<file path="src/rtl/acc_fp_pkg.sv">
// rtl/acc_fp_pkg.sv - shared widths, state encoding and default latency for the acc_fp sequencer
package acc_fp_pkg;

  localparam int OPS_W   = 16;
  localparam int EXP_W   = 4;
  localparam int MAN_W   = 16;
  localparam int ACC_LAT = 2;

  typedef enum logic [2:0] {
    IDLE,
    ISSUE,
    WAIT,
    DRAIN,
    DONE
  } state_t;

endpackage

</file>
<file path="src/rtl/acc_fp_lat_timer.sv">
// rtl/acc_fp_lat_timer.sv - loadable down-counter timing the acc_fp result latency
module acc_fp_lat_timer #(
  parameter int W = 2
) (
  input  logic         clk,
  input  logic         rst,
  input  logic         load,
  input  logic [W-1:0] load_val,
  input  logic         dec,
  output logic         done,
  output logic         zero
);

  logic [W-1:0] wcnt;

  always_ff @(posedge clk or posedge rst) begin
    if (rst) begin
      wcnt <= '0;
    end else if (load) begin
      wcnt <= load_val;
    end else if (dec && (wcnt != '0)) begin
      wcnt <= wcnt - 1'b1;
    end
  end

  // done marks the last wait cycle; zero marks the cycle the result is valid
  assign done = (wcnt == W'(1));
  assign zero = (wcnt == '0);

endmodule

</file>
<file path="src/rtl/acc_fp_ctrl.sv">
// rtl/acc_fp_ctrl.sv - issues one product per LAT cycles to acc_fp and returns the final sum
module acc_fp_ctrl
  import acc_fp_pkg::*;
#(
  parameter int LAT   = ACC_LAT,
  parameter int CNT_W = 16
) (
  input  logic             clk,
  input  logic             rst,
  input  logic             start,
  input  logic             clear,
  input  logic [OPS_W-1:0] bias,
  input  logic             in_valid,
  output logic             in_ready,
  input  logic             in_last,
  input  logic             in_sgn,
  input  logic [EXP_W-1:0] in_exp,
  input  logic [MAN_W-1:0] in_man,
  output logic [OPS_W-1:0] acc_ops,
  output logic             acc_sgn,
  output logic [EXP_W-1:0] acc_exp,
  output logic [MAN_W-1:0] acc_man,
  input  logic [OPS_W-1:0] acc_result,
  output logic             out_valid,
  input  logic             out_ready,
  output logic [OPS_W-1:0] out_data,
  output logic             busy,
  output logic [CNT_W-1:0] cnt
);

  localparam int TW = (LAT > 1) ? $clog2(LAT + 1) : 1;

  state_t           state_q, state_d;
  logic [OPS_W-1:0] psum_q, psum_d;
  logic [OPS_W-1:0] out_data_q, out_data_d;
  logic [CNT_W-1:0] cnt_q, cnt_d;
  logic             fresh_q, fresh_d;
  logic             hs;
  logic             tmr_load, tmr_dec, tmr_done, tmr_zero;

  acc_fp_lat_timer #(.W(TW)) u_timer (
    .clk      (clk),
    .rst      (rst),
    .load     (tmr_load),
    .load_val (TW'(LAT - 1)),
    .dec      (tmr_dec),
    .done     (tmr_done),
    .zero     (tmr_zero)
  );

  always_ff @(posedge clk or posedge rst) begin
    if (rst) begin
      state_q    <= IDLE;
      psum_q     <= '0;
      out_data_q <= '0;
      cnt_q      <= '0;
      fresh_q    <= 1'b0;
    end else begin
      state_q    <= state_d;
      psum_q     <= psum_d;
      out_data_q <= out_data_d;
      cnt_q      <= cnt_d;
      fresh_q    <= fresh_d;
    end
  end

  always_comb begin
    state_d    = state_q;
    psum_d     = psum_q;
    out_data_d = out_data_q;
    cnt_d      = cnt_q;
    fresh_d    = fresh_q;
    hs         = 1'b0;
    in_ready   = 1'b0;
    acc_ops    = '0;
    acc_sgn    = 1'b0;
    acc_exp    = '0;
    acc_man    = '0;
    tmr_load   = 1'b0;
    tmr_dec    = 1'b0;

    unique case (state_q)
      IDLE: begin
        if (start && !clear) begin
          psum_d  = bias;
          cnt_d   = '0;
          fresh_d = 1'b0;
          state_d = ISSUE;
        end
      end
      ISSUE: begin
        in_ready = !clear;
        hs       = in_valid && in_ready;
        // a fresh result is consumed in the very cycle acc_fp makes it valid
        acc_ops  = fresh_q ? acc_result : psum_q;
        if (fresh_q) psum_d = acc_result;
        fresh_d = 1'b0;
        if (hs) begin
          acc_sgn  = in_sgn;
          acc_exp  = in_exp;
          acc_man  = in_man;
          tmr_load = 1'b1;
          if (cnt_q != '1) cnt_d = cnt_q + 1'b1;
          if (in_last) begin
            state_d = DRAIN;
          end else if (LAT == 1) begin
            state_d = ISSUE;
            fresh_d = 1'b1;
          end else begin
            state_d = WAIT;
          end
        end
      end
      WAIT: begin
        acc_ops = psum_q;
        tmr_dec = 1'b1;
        if (tmr_done || (LAT == 1)) begin
          state_d = ISSUE;
          fresh_d = 1'b1;
        end
      end
      DRAIN: begin
        acc_ops = psum_q;
        tmr_dec = 1'b1;
        if (tmr_zero) begin
          out_data_d = acc_result;
          state_d    = DONE;
        end
      end
      DONE: begin
        if (out_ready) state_d = IDLE;
      end
      default: state_d = IDLE;
    endcase

    if (clear) state_d = IDLE;
  end

  assign out_valid = (state_q == DONE);
  assign out_data  = out_data_q;
  assign busy      = (state_q != IDLE);
  assign cnt       = cnt_q;

endmodule

</file>
<file path="config.mk">
export PLATFORM = ihp-sg13g2
export DESIGN_NAME = acc_fp_ctrl
export DESIGN_NICKNAME = d
export VERILOG_FILES = /design/src/rtl/acc_fp_pkg.sv /design/src/rtl/acc_fp_lat_timer.sv /design/src/rtl/acc_fp_ctrl.sv
export SDC_FILE = /design/constraint.sdc
export NUM_CORES = 1
export LEC_CHECK = 0
export ABC_AREA = 1
export ABC_CLOCK_PERIOD_IN_PS = 1500
export BUFFER_PORTS_ARGS = -buffer_cell sg13g2_buf_2
export CELL_PAD_IN_SITES_DETAIL_PLACEMENT = 2
export CELL_PAD_IN_SITES_GLOBAL_PLACEMENT = 2
export CORE_MARGIN = 30
export CORE_UTILIZATION = 27
export CTS_CLUSTER_DIAMETER = 60
export DETAILED_ROUTE_END_ITERATION = 10
export PLACE_DENSITY = 0.8
export SLEW_MARGIN = 20
export SYNTH_ARGS = -nofsm -noshare
export SYNTH_HDL_FRONTEND = slang
export SYNTH_SLANG_ARGS = --single-unit
</file>
<file path="constraint.sdc">
create_clock -name clk -period 1.5 [get_ports clk]
set_input_delay 0 -clock clk [delete_from_list [all_inputs] [get_ports clk]]
set_output_delay 0 -clock clk [all_outputs]
set_load 0.01 [all_outputs]
</file>
# Word-level counts from Yosys, hierarchy flattened
# Cells that the tools add are included.
classes:
  div: 0
  order_cmp: 0
  mux: 31
  reduce_logical: 17
  shift: 0
  bitwise: 0
  eq_ne: 15
  n_mul: 0
  n_addsub: 2
op_table:
  columns: ["operator", "count"]
  rows:
  - ["$mux W16", 7]
  - ["$pmux W16 S2", 3]
  - ["$mux W3", 6]
  - ["$add A16 B1 Y16 const B", 1]
  - ["$ne A16 B16 Y1 const B", 1]
  - ["$pmux W3 S5", 1]
  - ["$ne A3 B3 Y1 const B", 4]
  - ["$mux W1", 9]
  - ["$mux W4", 2]
  - ["$ne A2 B2 Y1 const B", 4]
  - ["$eq A3 B2 Y1 const B", 2]
  - ["$reduce_bool A2 Y1", 3]
  - ["$reduce_bool A3 Y1", 2]
  - ["$reduce_and A5 Y1", 1]
  - ["$mux W2", 2]
  - ["$reduce_and A2 Y1", 2]
  - ["$reduce_and A4 Y1", 1]
  - ["$eq A3 B1 Y1 const B", 1]
  - ["$eq A3 B3 Y1 const B", 1]
  - ["$logic_and A1 B1 Y1", 3]
  - ["$logic_not A3 Y1", 1]
  - ["$ne A3 B2 Y1 const B", 1]
  - ["$pmux W1 S3", 1]
  - ["$reduce_and A3 Y1", 1]
  - ["5 further kinds", 5]
word_totals:
  latchBits: 0
  mem_count: 0
  output_inout_bits: 72
  romBits: 0
  input_bits: 60
  mem_bits_rw: 0
  wordCells: 71
  ff_bits: 54

# Logic depth before layout (Yosys ltp)
# Gate-level depths: netlist of the first run.
depth:
  word_depth: 6
  mapped_depth: 12
  mapped_depth_nobuf: 11

# Cells and area by module
# Synthesis of the first run repeated with hierarchy kept, for this count alone.
hier_totals:
  hier_cells: 421
  area_unflattened_um2: 5726.2
modules_own_cells:
  columns: ["module", "n_inst", "area_per_inst_um2", "cells_per_inst"]
  rows:
  - ["acc_fp_ctrl", 1, 5519.4, 405]
  - ["acc_fp_lat_timer", 1, 206.8, 16]

# Worst setup path before layout of the first run
# No wires, ideal clock.
synth_timing:
  path_kind: "register to register"
  from: "register cnt_q[2], in the netlist cnt[2]"
  to: "register cnt_q[9], in the netlist cnt[9]"
  setup_time_ns: 0.118
  arrival_time_ns: 1.410
  n_path_buf: 2
  stages_incl_launch_ff: 13
  setup_slack_ns: -0.029
  cell_sequence: "dfrbpq_1 inv_1 nor3_2 nand4_1 nor3_2 nand4_1 nor3_2 nand3_1 buf_4 nand2_2 buf_8 nand2_1 nand2_1"
synth_via:
  elab_chain_len: 4
synth_rtl:
  columns: ["item", "line", "text"]
  rows:
  - ["start, declared", "acc_fp_ctrl.sv:36", "logic [CNT_W-1:0] cnt_q, cnt_d;"]
  - ["start signal, assigned", "acc_fp_ctrl.sv:62", "cnt_q <= cnt_d;"]
  - ["$add A16 B1 Y16", "acc_fp_ctrl.sv:103", "if (cnt_q != '1) cnt_d = cnt_q + 1'b1;"]
  - ["$mux W16", "acc_fp_ctrl.sv:103", null]
  - ["$mux W16", "acc_fp_ctrl.sv:98", "if (hs) begin"]
  - ["$pmux W16 S2", "acc_fp_ctrl.sv:82", "unique case (state_q)"]
# Parallel ways exist; a longest one is shown, timed or not. The select of a mux whose other input is x is not followed.
# A chain may end at the register's enable or synchronous reset.

# Final worst setup path of the first run
layout_timing:
  from: "register cnt_q[1], in the netlist cnt[1]"
  to: "register cnt_q[7], in the netlist cnt[7]"
# Same word-level chain as after synthesis.

==> results.py, run 1 <==
metrics = {
    "placement": {
        "port_buffers": 131,
        "dp_hpwl_um": 15600,
        "place_congestion": 0.601,
        "placed_cell_area_um2": 7150,
    },
    "setup_path": {
        "worstSetupPathType": "flip-flop to flip-flop",
        "crit_path_end_kind": "flip-flop",
        "rrSetupSlack_ps": -120,
        "critPathLaunch": "cnt[1]$_DFFE_PP0P_",
        "r2r_start": "cnt[1]$_DFFE_PP0P_",
        "cp_max_fo": 8,
        "crit_required_ps": 1560,
        "cp-start-kind": "flip-flop",
        "arrival_ps": 1670,
    },
    "sta": {
        "fin_crit_sh_pct": 108,
        "timing.fmax_ghz": 0.618,
        "drv_fanout": 0,
        "fin_setup_tns_ps": -1300,
        "fin_skew_ps": 3.94,
        "finalHoldViolations": 0,
        "whs_ps": 19.0,
        "rsz0062_at_grt": "yes",
        "tightest_slew_ps": 377,
        "report.final.slew_viol_count": 0,
        "setup_viol": 15,
        "finalWorstSetupSlack_ps": -117,
        "slew_headroom_pct": 85.0,
        "fin_crit_ps": 1620,
    },
    "min_path": {
        "hp-class": "input port to flip-flop",
        "hp-start": "acc_result[8]",
    },
    "global_routing": {
        "grt_overflow": 0,
        "antenna_found_initial": 0,
        "grt_max_degree": 9,
        "grt_pass1_vias": 3613,
        "grt_pass1_wl_um": 28200,
        "grt_use_total_pct": 6.03,
    },
    "clocking": {
        "h-tree-depth": 3,
        "cts-buffers-inserted": 9,
        "tritoncts": "done",
        "path_clk_slew_ps": 30,
        "cts_max_path_buffers": 2,
        "cts-root-buf": "buf_8",
        "clk_latency_ps": 180,
        "clkSinkCount": 54,
    },
    "logic_synthesis": {
        "yosysWarnings": 1,
        "synth.most_common_cell": "nand2_1",
        "synth_top_area_cell": "dfrbpq_1",
        "ys_types": 23,
        "synthTopCellsByCount": "nand2_1, dfrbpq_1, o21ai_1",
        "ys_top_cells_by_area": "dfrbpq_1, nand2_1, o21ai_1, mux2_1, inv_1",
        "ys_seq_area_share_pct": 46.8,
        "synth_area_um2": 5650,
        "synth.avg_cell_area_um2": 14.1,
        "synth.top_cell.area_share_pct": 46.8,
        "synthFlopType": "dfrbpq_1",
        "synth_nets": 460,
        "synth_cells": 400,
        "ys_seq_elements": 54,
    },
    "die": {
        "die_area_um2": 41900,
        "core_area_um2": 20700,
        "die_h_um": 205,
        "rows": 38,
        "start_util_pct": 27.3,
        "io_pins": 132,
        "taps": 0,
        "die_w_um": 205,
    },
    "drt": {
        "vias_per_cell": 5.41,
        "dr.pass1.iters": 4,
        "drt-initial-drc-count": 140,
        "vias": 3254,
        "postRouteAntennaNets": 0,
        "drc": 0,
        "wl_per_cell_um": 31.6,
        "wirelength_um": 19000,
    },
    "power": {
        "power_per_cell_area_nw_per_um2": 763,
        "ir_drop_mv": 10.2,
        "p_leak_nw": 834,
    },
    "status": {
        "failed_checks": "negative setup slack",
        "status": "complete, but fails checks",
    },
    "final_layout": {
        "area_growth_pct": 35.7,
        "multi_input_area_um2": 2640,
        "fillers": 1487,
        "stdcell_area_um2": 7670,
        "diodes": 0,
        "register_area_um2": 2650,
        "layout-drive-gt1-share_pct": 31.3,
        "nets": 656,
    },
    "run": {
        "max_cap_violations": 0,
    },
}
## registers in the layout, summed over array words and instances (netlist names)
name and cells:
cnt 16, fresh_q 1, out_data 16, psum_q 16, state_q 3, u_timer.wcnt 2
## stage by stage
step / total power, mW / cells / util, % / setup WS, ps
finish: 5.85 / 601 / 37.1 / -117
global route: 6.24 / 601 / 37.1 / -258
CTS: 5.90 / 597 / 36.6 / -82.8
detailed placement: 4.98 / 567 / 34.6 / -92.1
global placement: 4.90 / 567 / 34.6 / 25.0
floorplan: 3.97 / 400 / - / 3.08
## worst paths after layout
path                            cells past startpoint                      end
max in group asynchronous                           4    psum_q[3]$_DFFE_PP0P_
worst min-delay path                                2  out_data[8]$_DFFE_PP0P_
worst min register to register                      1  out_data[0]$_DFFE_PP0P_
worst max-delay path                               12       cnt[7]$_DFFE_PP0P_
min in group asynchronous                           2      cnt[11]$_DFFE_PP0P_
worst max register to register                     12       cnt[7]$_DFFE_PP0P_
## power by group
group	internal, mW	switching [mW]	total [mW]
Sequential	2.62	0.138	2.76
Clock	0.484	0.387	0.872
Combinational	0.908	1.31	2.22
## cell type report
| type | instances | area share [%] |
|---|---|---|
| clock buffers | 14 | 3.24 |
| clock inverters | 2 | 0.142 |
| inverters | 46 | 3.29 |
| multi-input cells | 280 | 34.4 |
| flip-flops and latches | 54 | 34.6 |
| repair buffers | 205 | 24.3 |
## placed cells by master (no fill, tap or decap)
| cell | n |
|---|---|
| a21o_1 | 16 |
| a21oi_1 | 4 |
| a22oi_1 | 1 |
| and3_1 | 1 |
| buf_1 | 56 |
| buf_2 | 145 |
| buf_4 | 2 |
| buf_8 | 14 |
| dfrbpq_1 | 51 |
| dfrbpq_2 | 3 |
| dlygate4sd3_1 | 2 |
| inv_1 | 47 |
| inv_2 | 1 |
| mux2_1 | 17 |
| nand2_1 | 77 |
| nand2_2 | 16 |
| nand2b_1 | 1 |
| nand3_1 | 19 |
| nand4_1 | 2 |
| nor2_1 | 25 |
| nor2_2 | 3 |
| nor2b_1 | 26 |
| nor3_1 | 16 |
| nor3_2 | 4 |
| nor4_1 | 1 |
| o21ai_1 | 51 |
## logic make-up after synthesis
group,synth area share (%)
buffers and inverters,7.45
AO/OA/AOI/OAI,12.6
multiplexers,5.46
AND/OR/NAND/NOR,27.6
flip-flops,46.8
## worst max-delay path, cell delays in order, from the launching register on
cell      delay [ps]
dfrbpq_2         190
nand2_2           70
nor3_2           110
nand4_1          120
buf_4            110
nor3_2            80
nand4_1          170
nor3_2           130
nand3_1          170
buf_2            130
buf_8             80
nand3_1           50
nand2_1           60
## what timing repair did
item                                   4_1_cts  5_1_grt
hold buffers                                 1        1
endpoints found under the hold margin        1        1
resized for setup                           11       14
setup buffers                               14        5
setup endpoints to repair                   15       57
pin swaps                                   13        7
## layer usage
| metal | part of all wire [%] | vias to the layer above | wire length (um) | GRT usage, % |
|---|---|---|---|---|
| Metal1 | - | 1741 | - | - |
| Metal5 | 0 | - | 0 | 0 |
| Metal3 | 43 | 32 | 8120 | 9.25 |
| Metal4 | 0.79 | 0 | 149 | 0 |
| Metal2 | 56 | 1481 | 10700 | 15.6 |
Note: power is estimated with default switching activity, not from simulation.
==> inputs of run 2 (changes only) <==
RECOVER_POWER = 50   (was not set)
==> run 2 against run 1 <==
Maximum frequency is essentially flat. Hold slack is essentially flat. Combinational power down 2%. Sequential share of layout area grew 0.20 points. Die area unchanged. Non-clock buffer count stayed put. Clock power about the same. Via count up 0.37%. Worst setup slack lost 1.4 ps. Largest cell class unchanged. Sequential cell count unchanged. Final cell count unchanged. The flow still finishes with violations (negative setup slack). Design area fell by 0.57%.
==> results.py, run 2 (synthesis results as in run 1) <==
metrics = {
    "global_routing": {
        "antenna_found_initial": 0,
        "grt-busiest-layer": "Metal2",
        "grt_use_total_pct": 6.03,
        "grt_pass1_vias": 3613,
        "grt_overflow": 0,
        "use_metal4_pct": 0,
        "use_metal3_pct": 9.25,
        "grt_pass1_wl_um": 28200,
        "grt_max_degree": 9,
        "grtUsagemetal2_pct": 15.6,
    },
    "sta": {
        "rsz0062_at_grt": "yes",
        "drv_fanout": 0,
        "setup_viol": 15,
        "whs_ps": 19.2,
        "finalWorstSetupSlack_ps": -118,
        "report.final.slew_viol_count": 0,
        "slew_headroom_pct": 85.1,
        "tightest_slew_ps": 373,
        "fin_crit_ps": 1620,
        "fin_skew_ps": 3.57,
        "timing.fmax_ghz": 0.618,
        "fin_crit_sh_pct": 108,
        "finalHoldViolations": 0,
    },
    "final_layout": {
        "fillers": 1501,
        "final_cell_mix": "buf_2, buf_1, nand2_1",
        "area_growth_pct": 35.0,
        "stdcell_count": 601,
        "register_area_um2": 2650,
        "multi_input_area_um2": 2640,
        "nets": 656,
        "final_common_cell": "buf_2",
        "layout-drive-gt1-share_pct": 27.3,
        "diodes": 0,
    },
    "setup_path": {
        "worstSetupPathType": "flip-flop to flip-flop",
        "slowest_stage": "dfrbpq_2",
        "crit_required_ps": 1560,
        "cp_max_fo": 8,
        "cp-start-kind": "flip-flop",
        "crit_path_end_kind": "flip-flop",
        "arrival_ps": 1680,
        "critPathMaxStageDelay_ps": 190,
        "critical_path.most_common_cell": "nor3_2",
        "crit_chain": "nand2_2 > nor3_2 > nand4_1 > buf_4 > nor3_2 > nand4_1 > nor3_2 > nand3_1 > buf_2 > buf_8 > nand3_1 > nand2_1",
    },
    "die": {
        "io_pins": 132,
        "core_area_um2": 20700,
        "die_area_um2": 41900,
        "rows": 38,
        "die_h_um": 205,
        "taps": 0,
        "start_util_pct": 27.3,
        "die_w_um": 205,
    },
    "min_path": {
        "hp-class": "input port to flip-flop",
    },
    "placement": {
        "dp_hpwl_um": 15600,
        "dpl.cell_count": 567,
        "place_congestion": 0.601,
        "port_buffers": 131,
    },
    "clocking": {
        "tritoncts": "done",
        "path_clk_slew_ps": 30,
        "cts-root-buf": "buf_8",
        "cts-buffers-inserted": 9,
        "clk_latency_ps": 180,
        "h-tree-depth": 3,
        "clkSinkCount": 54,
        "cts_max_path_buffers": 2,
    },
    "drt": {
        "drc": 0,
        "vias_per_cell": 5.43,
        "drt-initial-drc-count": 157,
        "vias": 3266,
        "wirelength_um": 19000,
        "dr.pass1.iters": 4,
        "wl_per_cell_um": 31.5,
        "postRouteAntennaNets": 0,
    },
    "power": {
        "ir_drop_mv": 10.2,
        "power_per_cell_area_nw_per_um2": 761,
        "p_leak_nw": 832,
        "power.total_mw": 5.81,
    },
    "run": {
        "max_cap_violations": 0,
    },
    "status": {
        "status": "complete, but fails checks",
        "failed_checks": "negative setup slack",
    },
}
run 2: cell count changes in the layout (fill, tap and decap cells not counted):
cell,before,now
buf_1,56,80
buf_2,145,121
run 2: path summary, 6_finish.rpt:
kind                                         startpoint                 endpoint  slack [ps]  cells past startpoint
worst max-delay path                 cnt[1]$_DFFE_PP0P_       cnt[7]$_DFFE_PP0P_        -120                     12
worst min-delay path                      acc_result[8]  out_data[8]$_DFFE_PP0P_          20                      2
worst max register to register       cnt[1]$_DFFE_PP0P_       cnt[7]$_DFFE_PP0P_        -120                     12
worst min register to register  out_data[0]$_DFFE_PP0P_  out_data[0]$_DFFE_PP0P_         320                      1
max in group asynchronous                           rst    psum_q[3]$_DFFE_PP0P_         790                      4
min in group asynchronous                           rst      cnt[11]$_DFFE_PP0P_         220                      2
run 2: area by class of cell:
type	instances	share of cell area, %
multi-input combinational	280	34.6
clock buffer	14	3.26
inverter	46	3.31
timing repair buffer	205	23.9
sequential	54	34.8
clock inverter	2	0.143
run 2: per-layer routing:
| layer | vias to the layer above | wire length, um |
|---|---|---|
| Metal4 | 0 | 130 |
| Metal1 | 1742 | - |
| Metal3 | 27 | 8100 |
| Metal2 | 1497 | 10700 |
| Metal5 | - | 0 |
run 2: what timing repair did:
item / 4_1_cts / 5_1_grt
hold buffers: 1 / 1
pin swaps: 13 / 7
endpoints found under the setup margin: 15 / 57
hold endpoints to repair: 1 / 1
setup buffers: 14 / 5
gates resized for setup: 11 / 14
run 2: critical path, delay by kind of cell (launching register included):
family	cells	cell delay, ps
and+or+nand+nor	9	970
buffers and inverters	3	320
DFF	1	190
run 2: report_power, final:
part	internal [mW]	total, mW	switching, mW
registers	2.62	2.76	0.133
logic	0.866	2.18	1.31
clock network	0.484	0.871	0.386
total	3.97	5.81	1.83
run 2: metrics by stage:
step	TNS, ps	utilization, %	cell area [um2]	worst slack (ps)
global route	-3500	36.9	7630	-258
floorplan	0	-	5660	3.08
CTS	-768	36.6	7570	-82.8
finish	-1340	36.9	7630	-118
global placement	0	34.6	7150	25.0
detailed placement	-580	34.6	7150	-92.1
==> inputs of run 3 (changes only) <==
GPL_TIMING_DRIVEN = 0   (was not set)
==> run 3 against run 2 <==
The run still ends with negative setup slack unresolved. Worst setup slack worse by 16 ps. Total power up 5.3%. Count of clock-buffer cells in the layout down 1. Final cell count up 1.8%. Sequential power about the same. Sequential cell count unchanged. Sequential share of layout area down 0.59 points. Hold slack about the same. Combinational power up 14%. Maximum frequency down 0.95%. Largest cell class is now multi-input combinational cells.
==> results.py, run 3 (synthesis results as in run 1) <==
metrics = {
    "placement": {
        "port_buffers": 131,
        "dp_hpwl_um": 16600,
        "dp_slack_ps": -575,
        "place_congestion": 0.595,
    },
    "sta": {
        "fin_crit_sh_pct": 109,
        "whs_ps": 19.2,
        "finalHoldViolations": 0,
        "tightest_slew_ps": 307,
        "drv_fanout": 0,
        "finalWorstSetupSlack_ps": -134,
        "fin_crit_ps": 1630,
        "fin_skew_ps": 2.94,
        "timing.fmax_ghz": 0.612,
        "slew_headroom_pct": 87.8,
        "setup_viol": 15,
        "rsz0062_at_grt": "yes",
        "report.final.slew_viol_count": 0,
    },
    "run": {
        "max_cap_violations": 0,
    },
    "setup_path": {
        "reg2reg_depth": 13,
        "crit_required_ps": 1560,
        "crit_chain": "nand2_2 > nor3_2 > nand4_1 > nor3_2 > nand4_1 > nor3_2 > nand3_1 > buf_4 > nand2_2 > buf_8 > buf_16 > nand2_2 > nand2_2",
        "slowest_stage": "dfrbpq_2",
        "r2r_start": "cnt[1]$_DFFE_PP0P_",
        "critical_path.most_common_cell": "nand2_2",
        "rrSetupSlack_ps": -130,
        "critPathMaxStageDelay_ps": 200,
        "cp_max_fo": 8,
        "r2r_end": "cnt[4]$_DFFE_PP0P_",
        "worstSetupPathType": "flip-flop to flip-flop",
        "cp-start-kind": "flip-flop",
        "crit_path_end_kind": "flip-flop",
        "arrival_ps": 1700,
    },
    "global_routing": {
        "grt_pass1_vias": 3815,
        "grt_max_degree": 9,
        "grt_overflow": 0,
        "antenna_found_initial": 0,
        "grt_use_total_pct": 6.57,
        "grt_pass1_wl_um": 30300,
    },
    "power": {
        "p_leak_nw": 822,
        "power.total_mw": 6.12,
        "ir_drop_mv": 7.62,
        "power_per_cell_area_nw_per_um2": 788,
    },
    "clocking": {
        "cts-buffers-inserted": 9,
        "cts_max_path_buffers": 2,
        "h-tree-depth": 3,
        "cts-root-buf": "buf_8",
        "path_clk_slew_ps": 30,
        "clkSinkCount": 54,
        "clk_latency_ps": 180,
        "tritoncts": "done",
    },
    "drt": {
        "wl_metal4_um": 328,
        "drc": 0,
        "vias_per_cell": 5.52,
        "wl_metal3_um": 8970,
        "drt-initial-drc-count": 187,
        "wl_per_cell_um": 34.0,
        "wirelength_um": 20800,
        "dr.pass1.iters": 4,
        "wirelength_metal2_um": 11500,
        "vias": 3376,
        "postRouteAntennaNets": 0,
    },
    "final_layout": {
        "layout-drive-gt1-share_pct": 29.1,
        "area_growth_pct": 37.4,
        "final_core_util_pct": 37.5,
        "final_common_cell": "buf_2",
        "diodes": 0,
        "nets": 668,
        "final_cell_mix": "buf_2, buf_1, nand2_1",
    },
    "min_path": {
        "min_to": "out_data[1]$_DFFE_PP0P_",
        "hold_depth": 2,
        "hp-class": "input port to flip-flop",
        "hp-start": "acc_result[1]",
    },
    "die": {
        "io_pins": 132,
        "taps": 0,
        "rows": 38,
        "die_w_um": 205,
        "core_area_um2": 20700,
        "start_util_pct": 27.3,
        "die_h_um": 205,
        "die_area_um2": 41900,
    },
    "status": {
        "failed_checks": "negative setup slack",
        "status": "complete, but fails checks",
    },
}
## run 3: cell count changes in the layout (fill, tap and decap cells not counted), sizes merged
cell         previous run  this run
buf                   217       229
dlygate4sd3             2         1
## run 3: timing repair
item	in CTS	in global routing
gates resized for setup	29	25
setup endpoints to repair	56	56
pin swaps	8	12
setup buffers	35	7
endpoints found under the hold margin	1	0
hold buffers	1	0
## run 3: power by group
group          switching [mW]  total, mW  internal [mW]
combinational            1.47       2.48           1.02
sequential              0.133       2.76           2.62
clock                   0.401      0.878          0.477
total                    2.00       6.12           4.12
## run 3: critical path, delay by kind of cell, from the launching register on
kind | cells | cell delay, ps
buf+inv | 3 | 260
flops | 1 | 200
simple gates | 10 | 1050
## run 3: final cells by class
type,count,area (um2)
clock buffers,13,241
flip-flops and latches,54,2650
repair buffers,197,1760
clock inverters,2,10.9
fillers,1519,12900
multi-input cells,280,2660
inverters,46,258
plain buffers,20,176
## run 3: per-layer routing
metal	track usage [%]	up-vias	part of all wire (%)
Metal1	-	1756	-
Metal3	10.3	44	43
Metal2	16.5	1576	55
Metal4	0.178	0	1.6
Metal5	0	-	0
## run 3: worst max path at each step
stage | startpoint | end | cells after the start
6_report | cnt[1]$_DFFE_PP0P_ | cnt[4]$_DFFE_PP0P_ | 13
5_1_grt | cnt[1]$_DFFE_PP0P_ | cnt[7]$_DFFE_PP0P_ | 12
4_1_cts | cnt[0]$_DFFE_PP0P_ | cnt[9]$_DFFE_PP0P_ | 12
3_5_place_dp | cnt[3]$_DFFE_PP0P_ | cnt[3]$_DFFE_PP0P_ | 13
3_3_place_gp | cnt[0]$_DFFE_PP0P_ | cnt[9]$_DFFE_PP0P_ | 12
2_1_floorplan | cnt[3]$_DFFE_PP0P_ | cnt[9]$_DFFE_PP0P_ | 12
## run 3: metrics by stage
stage / cell area (um2) / instances / setup TNS, ps
2_1_floorplan: 5660 / 400 / 0
3_3_place_gp: 6840 / 531 / -14990
3_5_place_dp: 7050 / 559 / -10760
4_1_cts: 7680 / 608 / -2300
5_1_grt: 7760 / 612 / -3830
6_report: 7760 / 612 / -1750
